==> config.mk <==
export PLATFORM = ihp-sg13g2
export DESIGN_NAME = keypad_entry
export DESIGN_NICKNAME = d
export VERILOG_FILES = /design/src/rtl/keypad_pkg.sv /design/src/rtl/keypad_keymap.sv /design/src/rtl/keypad_entry.sv
export SDC_FILE = /design/constraint.sdc
export NUM_CORES = 1
export LEC_CHECK = 0
export BUFFER_PORTS_ARGS = -buffer_cell sg13g2_buf_2
export CAP_MARGIN = 20
export CORE_AREA = 20 20 165 168
export CTS_CLUSTER_DIAMETER = 200
export DETAILED_ROUTE_END_ITERATION = 8
export DIE_AREA = 0 0 185 188
export PLACE_DENSITY = 0.55
export SYNTH_ARGS = -nofsm -noshare
export SYNTH_HDL_FRONTEND = slang
export SYNTH_SLANG_ARGS = --single-unit
export TNS_END_PERCENT = 10
==> constraint.sdc <==
create_clock -name clock -period 2.9 [get_ports clock]
set_input_delay 0.29 -clock clock [delete_from_list [all_inputs] [get_ports clock]]
set_output_delay 0.29 -clock clock [all_outputs]
set_load 0.02 [all_outputs]
==> src/rtl/keypad_pkg.sv <==
// Shared encodings for matrix-keypad consumers: symbol codes, entry FSM states
// and the raw scanner index to symbol keymap.
package keypad_pkg;

    localparam logic [3:0] SYM_A    = 4'd10;
    localparam logic [3:0] SYM_B    = 4'd11;
    localparam logic [3:0] SYM_C    = 4'd12;
    localparam logic [3:0] SYM_D    = 4'd13;
    localparam logic [3:0] SYM_STAR = 4'd14;
    localparam logic [3:0] SYM_HASH = 4'd15;

    typedef enum logic [1:0] {
        ST_EMPTY   = 2'd0,
        ST_PARTIAL = 2'd1,
        ST_FULL    = 2'd2
    } entry_state_e;

    // Indexed by row*4 + col of the physical 4x4 matrix.
    localparam logic [3:0] KEYMAP [16] = '{
        4'd1,     4'd2, 4'd3,     SYM_A,
        4'd4,     4'd5, 4'd6,     SYM_B,
        4'd7,     4'd8, 4'd9,     SYM_C,
        SYM_STAR, 4'd0, SYM_HASH, SYM_D
    };

endpackage

==> src/rtl/keypad_keymap.sv <==
// Combinational raw key index to symbol translation, shared by all keypad
// consumers.
module keypad_keymap
    import keypad_pkg::*;
(
    input  logic [3:0] key_code,
    output logic [3:0] symbol,
    output logic       is_digit
);

    always_comb begin
        symbol   = KEYMAP[key_code];
        is_digit = (symbol < 4'd10);
    end

endmodule

==> src/rtl/keypad_entry.sv <==
// Assembles keypad digits into a right-aligned BCD entry with enter, backspace,
// clear and an inactivity timeout that discards stale partial entries.
//
//   state      | meaning
//   -----------+-------------------------------------------
//   ST_EMPTY   | no digits held, idle counter parked at 0
//   ST_PARTIAL | 0 < entry_len < DIGITS, idle counter runs
//   ST_FULL    | entry_len == DIGITS, further digits overflow
module keypad_entry
    import keypad_pkg::*;
#(
    parameter int DIGITS         = 4,
    parameter int TIMEOUT_CYCLES = 50_000_000
) (
    input  logic                        clock,
    input  logic                        reset,
    input  logic [3:0]                  key_code,
    input  logic                        data_ready,
    output logic [4*DIGITS-1:0]         entry_bcd,
    output logic [$clog2(DIGITS+1)-1:0] entry_len,
    output logic [4*DIGITS-1:0]         value_bcd,
    output logic                        value_valid,
    output logic                        overflow,
    output logic                        timeout
);

    localparam int LW = $clog2(DIGITS + 1);
    localparam int CW = (TIMEOUT_CYCLES > 1) ? $clog2(TIMEOUT_CYCLES + 1) : 1;
    localparam logic [CW-1:0] CNT_LAST = CW'((TIMEOUT_CYCLES > 0) ? TIMEOUT_CYCLES - 1 : 0);

    entry_state_e           state, state_n;
    logic [CW-1:0]          idle_cnt, cnt_n;
    logic [4*DIGITS-1:0]    entry_n, value_n, shifted;
    logic [LW-1:0]          len_n;
    logic                   vv_n, ov_n, to_n;
    logic [3:0]             sym;
    logic                   is_digit;

    keypad_keymap u_keymap (
        .key_code (key_code),
        .symbol   (sym),
        .is_digit (is_digit)
    );

    always_comb begin
        shifted      = entry_bcd << 4;
        shifted[3:0] = sym;
    end

    always_comb begin
        entry_n = entry_bcd;
        len_n   = entry_len;
        value_n = value_bcd;
        vv_n    = 1'b0;
        ov_n    = 1'b0;
        to_n    = 1'b0;
        cnt_n   = '0;

        if (data_ready) begin
            // Any key, including ignored ones, restarts the idle counter.
            if (is_digit) begin
                if (state != ST_FULL) begin
                    entry_n = shifted;
                    len_n   = entry_len + LW'(1);
                end else begin
                    ov_n = 1'b1;
                end
            end else begin
                case (sym)
                    SYM_HASH: if (state != ST_EMPTY) begin
                        value_n = entry_bcd;
                        vv_n    = 1'b1;
                        entry_n = '0;
                        len_n   = '0;
                    end
                    SYM_STAR: if (state != ST_EMPTY) begin
                        entry_n = entry_bcd >> 4;
                        len_n   = entry_len - LW'(1);
                    end
                    SYM_D: begin
                        entry_n = '0;
                        len_n   = '0;
                    end
                    default: ;
                endcase
            end
        end else if (state != ST_EMPTY && TIMEOUT_CYCLES != 0) begin
            if (idle_cnt == CNT_LAST) begin
                entry_n = '0;
                len_n   = '0;
                to_n    = 1'b1;
            end else begin
                cnt_n = idle_cnt + CW'(1);
            end
        end

        if (len_n == '0)
            state_n = ST_EMPTY;
        else if (len_n == LW'(DIGITS))
            state_n = ST_FULL;
        else
            state_n = ST_PARTIAL;
    end

    always_ff @(posedge clock) begin
        if (reset) begin
            state       <= ST_EMPTY;
            idle_cnt    <= '0;
            entry_bcd   <= '0;
            entry_len   <= '0;
            value_bcd   <= '0;
            value_valid <= 1'b0;
            overflow    <= 1'b0;
            timeout     <= 1'b0;
        end else begin
            state       <= state_n;
            idle_cnt    <= cnt_n;
            entry_bcd   <= entry_n;
            entry_len   <= len_n;
            value_bcd   <= value_n;
            value_valid <= vv_n;
            overflow    <= ov_n;
            timeout     <= to_n;
        end
    end

endmodule

==> report_table.html, run 1 <==
<table>
<tr><th>Metric</th><th>Value</th></tr>
<tr><th colspan="2">Placement</th></tr>
<tr><td>I/O Buffers</td><td>44</td></tr>
<tr><td>Final estimated routing congestion in global placement</td><td>0.484</td></tr>
<tr><td>Post-Place Cell Area</td><td>0.00700 mm^2</td></tr>
<tr><td>DP HPWL</td><td>9110 um</td></tr>
<tr><th colspan="2">Run</th></tr>
<tr><td>Maxcap violations</td><td>0</td></tr>
<tr><th colspan="2">Clocking</th></tr>
<tr><td>Clock sink count</td><td>66</td></tr>
<tr><td>Clock tree from TritonCTS</td><td>done</td></tr>
<tr><td>Number of buffers inserted during clock tree synthesis</td><td>17</td></tr>
<tr><td>Post-cts gate resize count</td><td>0</td></tr>
<tr><td>Post-CTS setup buffer count</td><td>0</td></tr>
<tr><td>Count of H-tree levels built during CTS</td><td>4</td></tr>
<tr><td>Maximum clock path buffer count</td><td>2</td></tr>
<tr><td>Hold buffer count at cts</td><td>0</td></tr>
<tr><td>Register clock-pin slew on the reported worst setup and hold paths</td><td>30 ps</td></tr>
<tr><td>Clock insertion delay at the later pin of the skew report</td><td>300 ps</td></tr>
<tr><td>Root Buffer</td><td>sg13g2_buf_8</td></tr>
<tr><th colspan="2">Global routing</th></tr>
<tr><td>Via count of the first global-routing pass</td><td>2912</td></tr>
<tr><td>Antenna violations before repair</td><td>0</td></tr>
<tr><td>Wire length of the first global-routing pass</td><td>18600 um</td></tr>
<tr><td>Largest net degree at the start of global routing</td><td>17</td></tr>
<tr><td>Global route overflow</td><td>0</td></tr>
<tr><td>All-layer global routing usage</td><td>4.69%</td></tr>
<tr><th colspan="2">Timing</th></tr>
<tr><td>Final setup violation count</td><td>0</td></tr>
<tr><td>Max-slew violations</td><td>0</td></tr>
<tr><td>Remaining max-slew budget at the tightest pin</td><td>79.4%</td></tr>
<tr><td>Max-fanout violation count</td><td>1</td></tr>
<tr><td>Worst Tran Pin Value</td><td>518 ps</td></tr>
<tr><td>Achievable frequency</td><td>582 MHz</td></tr>
<tr><td>Setup tns final</td><td>0 ps</td></tr>
<tr><td>Minimum clock period</td><td>1720 ps</td></tr>
<tr><td>Clock skew after layout</td><td>20.9 ps</td></tr>
<tr><td>Setup repair after global routing missed its margin</td><td>false</td></tr>
<tr><td>Share of the clock period used by the worst path</td><td>59.3%</td></tr>
<tr><td>Final Hold Violating Endpoints</td><td>0</td></tr>
<tr><th colspan="2">Power</th></tr>
<tr><td>Power density cells</td><td>327 mW/mm^2</td></tr>
<tr><td>Comb power frac</td><td>4.0%</td></tr>
<tr><td>Part of the total power dissipated in sequential elements</td><td>49.6%</td></tr>
<tr><td>Total internal power</td><td>2.12 mW</td></tr>
<tr><td>Overall power after layout</td><td>2.56 mW</td></tr>
<tr><td>Largest voltage drop on the vdd net</td><td>2010 uV</td></tr>
<tr><td>Relative contribution of the clock network to total power</td><td>46.4%</td></tr>
<tr><td>Switching power of the nets</td><td>0.430 mW</td></tr>
<tr><td>Leakage power figure</td><td>844 nW</td></tr>
<tr><td>Switching share of power</td><td>16.8%</td></tr>
<tr><th colspan="2">Detailed routing</th></tr>
<tr><td>Detail Route Antenna Nets</td><td>0</td></tr>
<tr><td>Total routed wire length on the Metal2 layer</td><td>6320 um</td></tr>
<tr><td>DRC violation count after routing</td><td>0</td></tr>
<tr><td>1st-iter DRT viols</td><td>178</td></tr>
<tr><td>Detail-routed via count per cell</td><td>5.54</td></tr>
<tr><td>Routed via count</td><td>2844</td></tr>
<tr><td>Routed WL per cell</td><td>23.1 um</td></tr>
<tr><td>Metal4 WL post-DR</td><td>100 um</td></tr>
<tr><td>Number of search-and-repair iterations in the first detailed-routing pass</td><td>4</td></tr>
<tr><td>Routed Metal3 length</td><td>5390 um</td></tr>
<tr><td>Routed Wire Length</td><td>11800 um</td></tr>
<tr><th colspan="2">Logic synthesis</th></tr>
<tr><td>Cell taking the most area after synthesis</td><td>sg13g2_dfrbpq_1</td></tr>
<tr><td>Mean Syn Cell Area</td><td>16.6 um^2</td></tr>
<tr><td>Top-area cell type share of the netlist area</td><td>52.3%</td></tr>
<tr><td>Synth Instances</td><td>373</td></tr>
<tr><td>Number of warning messages in the yosys log</td><td>1</td></tr>
<tr><td>Proportion of synthesized chip area in sequential cells</td><td>52.3%</td></tr>
<tr><td>Netlist cell types</td><td>30</td></tr>
<tr><td>Post-synthesis instance area</td><td>0.00618 mm^2</td></tr>
<tr><td>Synthesized flop and latch total</td><td>66</td></tr>
<tr><td>Top cells by area, synth</td><td>sg13g2_dfrbpq_1 (52%), sg13g2_nand2_1 (6.1%), sg13g2_nor2_1 (4.9%)</td></tr>
<tr><th colspan="2">Setup path</th></tr>
<tr><td>Crit path buf inv count</td><td>0</td></tr>
<tr><td>Cell with the largest stage delay on the worst path</td><td>sg13g2_nand4_1</td></tr>
<tr><td>Worst path arrival time</td><td>1890 ps</td></tr>
<tr><td>Element type at the critical path start</td><td>flip-flop</td></tr>
<tr><td>Type of element capturing the critical path</td><td>flip-flop</td></tr>
<tr><td>Max stage delay on crit path</td><td>450 ps</td></tr>
<tr><td>Required time of the critical path</td><td>3080 ps</td></tr>
<tr><td>Worst Path Max Fanout</td><td>8</td></tr>
<tr><td>Type of the worst setup path</td><td>reg -&gt; reg</td></tr>
<tr><td>Chain of cells forming the critical path</td><td>nand4_1, nor3_1, nand4_1, nor3_1, xnor2_1, nor2_1</td></tr>
<tr><td>Crit path max-delay family</td><td>simple AND/OR/NAND/NOR gates</td></tr>
<tr><th colspan="2">Hold path</th></tr>
<tr><td>Min-delay worst type</td><td>in -&gt; reg</td></tr>
<tr><th colspan="2">Floorplanning</th></tr>
<tr><td>Boundary pin count</td><td>45</td></tr>
<tr><td>Tap cells</td><td>0</td></tr>
<tr><td>Die Footprint</td><td>0.0348 mm^2</td></tr>
<tr><td>Initial core utilization</td><td>29.8%</td></tr>
<tr><td>Floorplan row count</td><td>38</td></tr>
<tr><td>Horiz. Die Dim</td><td>185 um</td></tr>
<tr><td>Die extent in y</td><td>188 um</td></tr>
<tr><td>Core Area</td><td>0.0208 mm^2</td></tr>
<tr><th colspan="2">Cells and area</th></tr>
<tr><td>Share of cells above drive strength 1</td><td>13.6%</td></tr>
<tr><td>ANT cells</td><td>0</td></tr>
<tr><td>Post-Layout Inst Area</td><td>0.00783 mm^2</td></tr>
<tr><td>Final Net Count</td><td>508</td></tr>
<tr><td>Area overhead of the layout relative to synthesis</td><td>26.6%</td></tr>
<tr><th colspan="2">Status</th></tr>
<tr><td>Status</td><td>finished with violations</td></tr>
<tr><td>Failing checks</td><td>fanout limit</td></tr>
</table>
## final cells by class
| cell class | instances | area (um^2) |
|---|---|---|
| Fill cell | 1327 | 12900 |
| Sequential cell | 66 | 3230 |
| Multi-Input combinational cell | 271 | 2660 |
| Clock buffer | 17 | 749 |
| Timing Repair Buffer | 67 | 566 |
| Tie cell | 66 | 479 |
| Clock inverter | 14 | 76.2 |
| Inverter | 12 | 65.3 |
## registers in the layout, summed over array words and instances, names as in the netlist
register / count
idle_cnt: 26
value_bcd: 16
overflow: 1
value_valid: 1
timeout: 1
state: 2
entry_bcd: 16
entry_len: 3
## logic make-up (layout without fill, tap and decap cells)
kind of cell,Yosys count,in the layout,synth area share (%)
and+or+nand+nor,191,191,27.9
DFF,66,66,52.3
AOI/OAI and AO/OA,55,55,9.22
buffers and inverters,35,110,4.61
xor gates and xnor gates,25,25,5.87
other,1,66,0.117
## worst paths after layout
| kind | from | end | cells past startpoint | slack [ps] |
|---|---|---|---|---|
| worst min-delay path | reset | value_bcd[7] | 2 | 170 |
| worst max-delay path | idle_cnt[0] | idle_cnt[25] | 6 | 1180 |
| worst min register to register | value_bcd[3] | value_bcd[3] | 2 | 300 |
| worst max register to register | idle_cnt[0] | idle_cnt[25] | 6 | 1180 |
## power by group through the flow
stage	Clock, mW	Sequential (mW)	Combinational (mW)
finish	1.19	1.27	0.103
global route	1.25	1.27	0.116
CTS	1.21	1.27	0.103
detailed placement	0	1.28	0.102
global placement	0	1.28	0.102
floorplan	0	1.28	0.0710
## per-layer routing
metal   share of wire (%)  global-route usage [%]  up-vias
Metal1                  -                       -     1531
Metal2                 53                    11.4     1261
Metal3                 46                    7.73       42
Metal4               0.84                       0       10
Metal5               0.21                       0        -
## stage by stage
stage / setup slack, ps / std cells / utilization (%) / hold WS [ps]
CTS: 1140 / 513 / 37.7 / 173
global placement: 1160 / 482 / 33.7 / 287
floorplan: 1580 / 438 / - / 282
detailed placement: 1070 / 482 / 33.7 / 292
global route: 1020 / 513 / 37.7 / 154
finish: 1180 / 513 / 37.7 / 169
## cells in the mapped netlist, drive strengths merged
| master | count |
|---|---|
| a21oi | 32 |
| and2 | 5 |
| or2 | 5 |
| or4 | 1 |
| and4 | 2 |
| nor2 | 42 |
| nand2 | 52 |
| nand3b | 2 |
| nand3 | 12 |
| dfrbpq | 66 |
| buf | 23 |
| nand2b | 6 |
| xor2 | 9 |
| nor3 | 24 |
| o21ai | 9 |
| a21o | 3 |
| and3 | 4 |
| xnor2 | 16 |
| a221oi | 11 |
| nand4 | 12 |
| inv | 12 |
| tiehi | 1 |
| or3 | 1 |
| nor2b | 13 |
| nor4 | 10 |
## layout by cell type (no fill, tap or decap), types with 19 or more instances in the layout
| master | Yosys | layout |
|---|---|---|
| sg13g2_dfrbpq_1 | 66 | 66 |
| sg13g2_tiehi | 1 | 66 |
| sg13g2_nand2_1 | 52 | 52 |
| sg13g2_buf_2 | 7 | 44 |
| sg13g2_nor2_1 | 42 | 42 |
| sg13g2_a21oi_1 | 32 | 32 |
| sg13g2_inv_1 | 12 | 26 |
| sg13g2_buf_1 | 13 | 23 |
| sg13g2_nor3_1 | 19 | 19 |
Note: power is estimated with default switching activity, not from simulation.
==> inputs of run 2 (changes only) <==
Settings changed: PLACE_DENSITY 0.55 to 0.56.
Clock period 2.9 ns to 1.4 ns, I/O delays scaled along.
==> run 2 against run 1 <==
Against the previous run: the flow still finishes with violations (fanout limit); hold slack got worse by 150 ps; setup slack got worse by 1100 ps; critical path depth increased by 3; core utilization increased by 1.6 points; count of clock-buffer cells in the layout unchanged; total power increased by 110%; critical path type unchanged.
==> report_table.html, run 2 (same netlist as run 1, synthesis figures left out) <==
<table>
<tr><th>Metric</th><th>Value</th></tr>
<tr><th colspan="2">Global routing</th></tr>
<tr><td>Metal3 layer usage reported by global route</td><td>7.67%</td></tr>
<tr><td>Via count of the first global-routing pass</td><td>3004</td></tr>
<tr><td>Wire length of the first global-routing pass</td><td>19100 um</td></tr>
<tr><td>Global routing usage on Metal4</td><td>0%</td></tr>
<tr><td>Antenna violations before repair</td><td>0</td></tr>
<tr><td>Metal2 Resource Use GR</td><td>12.1%</td></tr>
<tr><td>GRT busiest layer</td><td>Metal2</td></tr>
<tr><td>Largest net degree at the start of global routing</td><td>17</td></tr>
<tr><td>All-layer global routing usage</td><td>4.83%</td></tr>
<tr><td>Global route overflow</td><td>0</td></tr>
<tr><th colspan="2">Timing</th></tr>
<tr><td>Clock skew after layout</td><td>12.8 ps</td></tr>
<tr><td>Max-fanout violation count</td><td>1</td></tr>
<tr><td>Achievable frequency</td><td>738 MHz</td></tr>
<tr><td>Share of the clock period used by the worst path</td><td>96.8%</td></tr>
<tr><td>Max-slew violations</td><td>0</td></tr>
<tr><td>Final Hold Violating Endpoints</td><td>0</td></tr>
<tr><td>Smallest hold slack</td><td>19.0 ps</td></tr>
<tr><td>Remaining max-slew budget at the tightest pin</td><td>90.6%</td></tr>
<tr><td>Final setup violation count</td><td>0</td></tr>
<tr><td>Minimum clock period</td><td>1360 ps</td></tr>
<tr><td>Setup repair after global routing missed its margin</td><td>true</td></tr>
<tr><td>Worst Tran Pin Value</td><td>237 ps</td></tr>
<tr><th colspan="2">Cells and area</th></tr>
<tr><td>Register bank with the most flops</td><td>idle_cnt</td></tr>
<tr><td>Final Net Count</td><td>542</td></tr>
<tr><td>Area overhead of the layout relative to synthesis</td><td>32.1%</td></tr>
<tr><td>Max FFs per register</td><td>26</td></tr>
<tr><td>Final core utilization</td><td>39.3%</td></tr>
<tr><td>Number of non-filler instances in the completed layout</td><td>547</td></tr>
<tr><td>Share of cells above drive strength 1</td><td>15.5%</td></tr>
<tr><td># fillers</td><td>1323</td></tr>
<tr><td>ANT cells</td><td>0</td></tr>
<tr><td>Top library cells by usage in the layout, fill and taps aside</td><td>sg13g2_dfrbpq_1 (66), sg13g2_tiehi (66), sg13g2_nand2_1 (52)</td></tr>
<tr><td>Largest registers</td><td>idle_cnt (26), entry_bcd (16), value_bcd (16)</td></tr>
<tr><th colspan="2">Setup path</th></tr>
<tr><td>Register-to-Register Path Depth</td><td>9</td></tr>
<tr><td>Chain of cells forming the critical path</td><td>and4_1, nand4_1, buf_2, nor4_2, o21ai_1, buf_4, buf_1, nor2b_1, nor3_2</td></tr>
<tr><td>Required time of the critical path</td><td>1570 ps</td></tr>
<tr><td>Register-to-register setup slack</td><td>40 ps</td></tr>
<tr><td>Type of the worst setup path</td><td>reg -&gt; reg</td></tr>
<tr><td>Crit path max-delay family</td><td>simple AND/OR/NAND/NOR gates</td></tr>
<tr><td>Worst reg2reg path endpoint</td><td>entry_bcd[9]</td></tr>
<tr><td>Cell with the largest stage delay on the worst path</td><td>sg13g2_dfrbpq_1</td></tr>
<tr><td>Startpoint of the worst-slack reg-to-reg timing path</td><td>idle_cnt[23]</td></tr>
<tr><td>Number of logic stages on the critical path including buffering</td><td>9</td></tr>
<tr><td>Crit path buf inv count</td><td>3</td></tr>
<tr><td>Max stage delay on crit path</td><td>190 ps</td></tr>
<tr><td>Element type at the critical path start</td><td>flip-flop</td></tr>
<tr><td>Worst path arrival time</td><td>1520 ps</td></tr>
<tr><td>Worst Path Max Fanout</td><td>6</td></tr>
<tr><td>Type of element capturing the critical path</td><td>flip-flop</td></tr>
<tr><th colspan="2">Detailed routing</th></tr>
<tr><td>Routed Metal3 length</td><td>5340 um</td></tr>
<tr><td>Routed Wire Length</td><td>12200 um</td></tr>
<tr><td>Metal4 WL post-DR</td><td>171 um</td></tr>
<tr><td>DRC violation count after routing</td><td>0</td></tr>
<tr><td>Number of search-and-repair iterations in the first detailed-routing pass</td><td>5</td></tr>
<tr><td>Total routed wire length on the Metal2 layer</td><td>6680 um</td></tr>
<tr><td>Routed via count</td><td>2953</td></tr>
<tr><td>1st-iter DRT viols</td><td>127</td></tr>
<tr><td>Detail-routed via count per cell</td><td>5.40</td></tr>
<tr><td>Routed WL per cell</td><td>22.3 um</td></tr>
<tr><td>Detail Route Antenna Nets</td><td>0</td></tr>
<tr><th colspan="2">Floorplanning</th></tr>
<tr><td>Floorplan row count</td><td>38</td></tr>
<tr><td>Boundary pin count</td><td>45</td></tr>
<tr><td>Horiz. Die Dim</td><td>185 um</td></tr>
<tr><td>Initial core utilization</td><td>29.8%</td></tr>
<tr><td>Core Area</td><td>0.0208 mm^2</td></tr>
<tr><td>Tap cells</td><td>0</td></tr>
<tr><td>Die extent in y</td><td>188 um</td></tr>
<tr><td>Die Footprint</td><td>0.0348 mm^2</td></tr>
<tr><th colspan="2">Clocking</th></tr>
<tr><td>Count of H-tree levels built during CTS</td><td>4</td></tr>
<tr><td>Clock tree from TritonCTS</td><td>done</td></tr>
<tr><td>Maximum clock path buffer count</td><td>2</td></tr>
<tr><td>Register clock-pin slew on the reported worst setup and hold paths</td><td>30 ps</td></tr>
<tr><td>Root Buffer</td><td>sg13g2_buf_8</td></tr>
<tr><td>Clock insertion delay at the later pin of the skew report</td><td>300 ps</td></tr>
<tr><td>Number of buffers inserted during clock tree synthesis</td><td>17</td></tr>
<tr><td>Hold buffer count at cts</td><td>0</td></tr>
<tr><td>Clock sink count</td><td>66</td></tr>
<tr><th colspan="2">Placement</th></tr>
<tr><td>Final estimated routing congestion in global placement</td><td>0.483</td></tr>
<tr><td>DP HPWL</td><td>9370 um</td></tr>
<tr><td># placed instances</td><td>511</td></tr>
<tr><td>I/O Buffers</td><td>44</td></tr>
<tr><th colspan="2">Hold path</th></tr>
<tr><td>Number of instances on the worst hold path</td><td>2</td></tr>
<tr><td>Min-delay worst type</td><td>in -&gt; reg</td></tr>
<tr><td>Start point of the worst hold path</td><td>reset</td></tr>
<tr><td>Endpoint of the worst hold path</td><td>entry_bcd[2]</td></tr>
<tr><th colspan="2">Run</th></tr>
<tr><td>Maxcap violations</td><td>0</td></tr>
<tr><th colspan="2">Status</th></tr>
<tr><td>Failing checks</td><td>fanout limit</td></tr>
<tr><td>Status</td><td>finished with violations</td></tr>
<tr><th colspan="2">Power</th></tr>
<tr><td>Leakage power figure</td><td>824 nW</td></tr>
<tr><td>Largest voltage drop on the vdd net</td><td>15600 uV</td></tr>
<tr><td>Power density cells</td><td>651 mW/mm^2</td></tr>
</table>
[run 2: cell types whose count changed in the layout (fill, tap and decap cells not counted), sizes merged]
cell / change
buf: +34
[run 2: area by class of cell]
cell class / count / area, um^2 / area share (%)
clock buffers: 17 / 749 / 9.18
clock inverters: 14 / 76.2 / 0.933
inverters: 12 / 65.3 / 0.800
multi-input cells: 271 / 2690 / 33.0
flip-flops and latches: 66 / 3230 / 39.6
tie cells: 66 / 479 / 5.87
repair buffers: 101 / 869 / 10.6
[run 2: metal layers]
layer / up-vias / part of all wire, %
Metal3: 46 / 44
Metal1: 1604 / -
Metal5: - / 0
Metal4: 0 / 1.4
Metal2: 1303 / 55
[run 2: power breakdown]
group / internal, mW / switching, mW
sequential: 2.59 / 0.0276
combinational: 0.0832 / 0.152
clock: 1.74 / 0.718
[run 2: how the worst max path moves through the flow]
stage	startpoint	to	slack, ps
floorplan	idle_cnt[0]	entry_bcd[5]	120
detailed placement	idle_cnt[9]	entry_bcd[9]	2
global route	idle_cnt[23]	entry_bcd[7]	-20
global placement	idle_cnt[3]	idle_cnt[23]	30
finish	idle_cnt[23]	entry_bcd[9]	40
CTS	idle_cnt[10]	entry_bcd[6]	20
[run 2: timing repair]
action | CTS | global route
resized for setup | 2 | 4
pin swaps | 4 | 4
setup buffers | 1 | 4
setup endpoints to repair | 1 | 33
[run 2: stage by stage]
step | instance area [um^2] | setup TNS [ps] | power (mW) | setup slack [ps]
global route | 8160 | -56.6 | 5.48 | -24.0
floorplan | 6650 | 0 | 2.80 | 120
detailed placement | 7260 | 0 | 2.87 | 1.79
CTS | 8110 | 0 | 5.37 | 23.8
finish | 8160 | 0 | 5.31 | 44.7
global placement | 7260 | 0 | 2.87 | 30.5
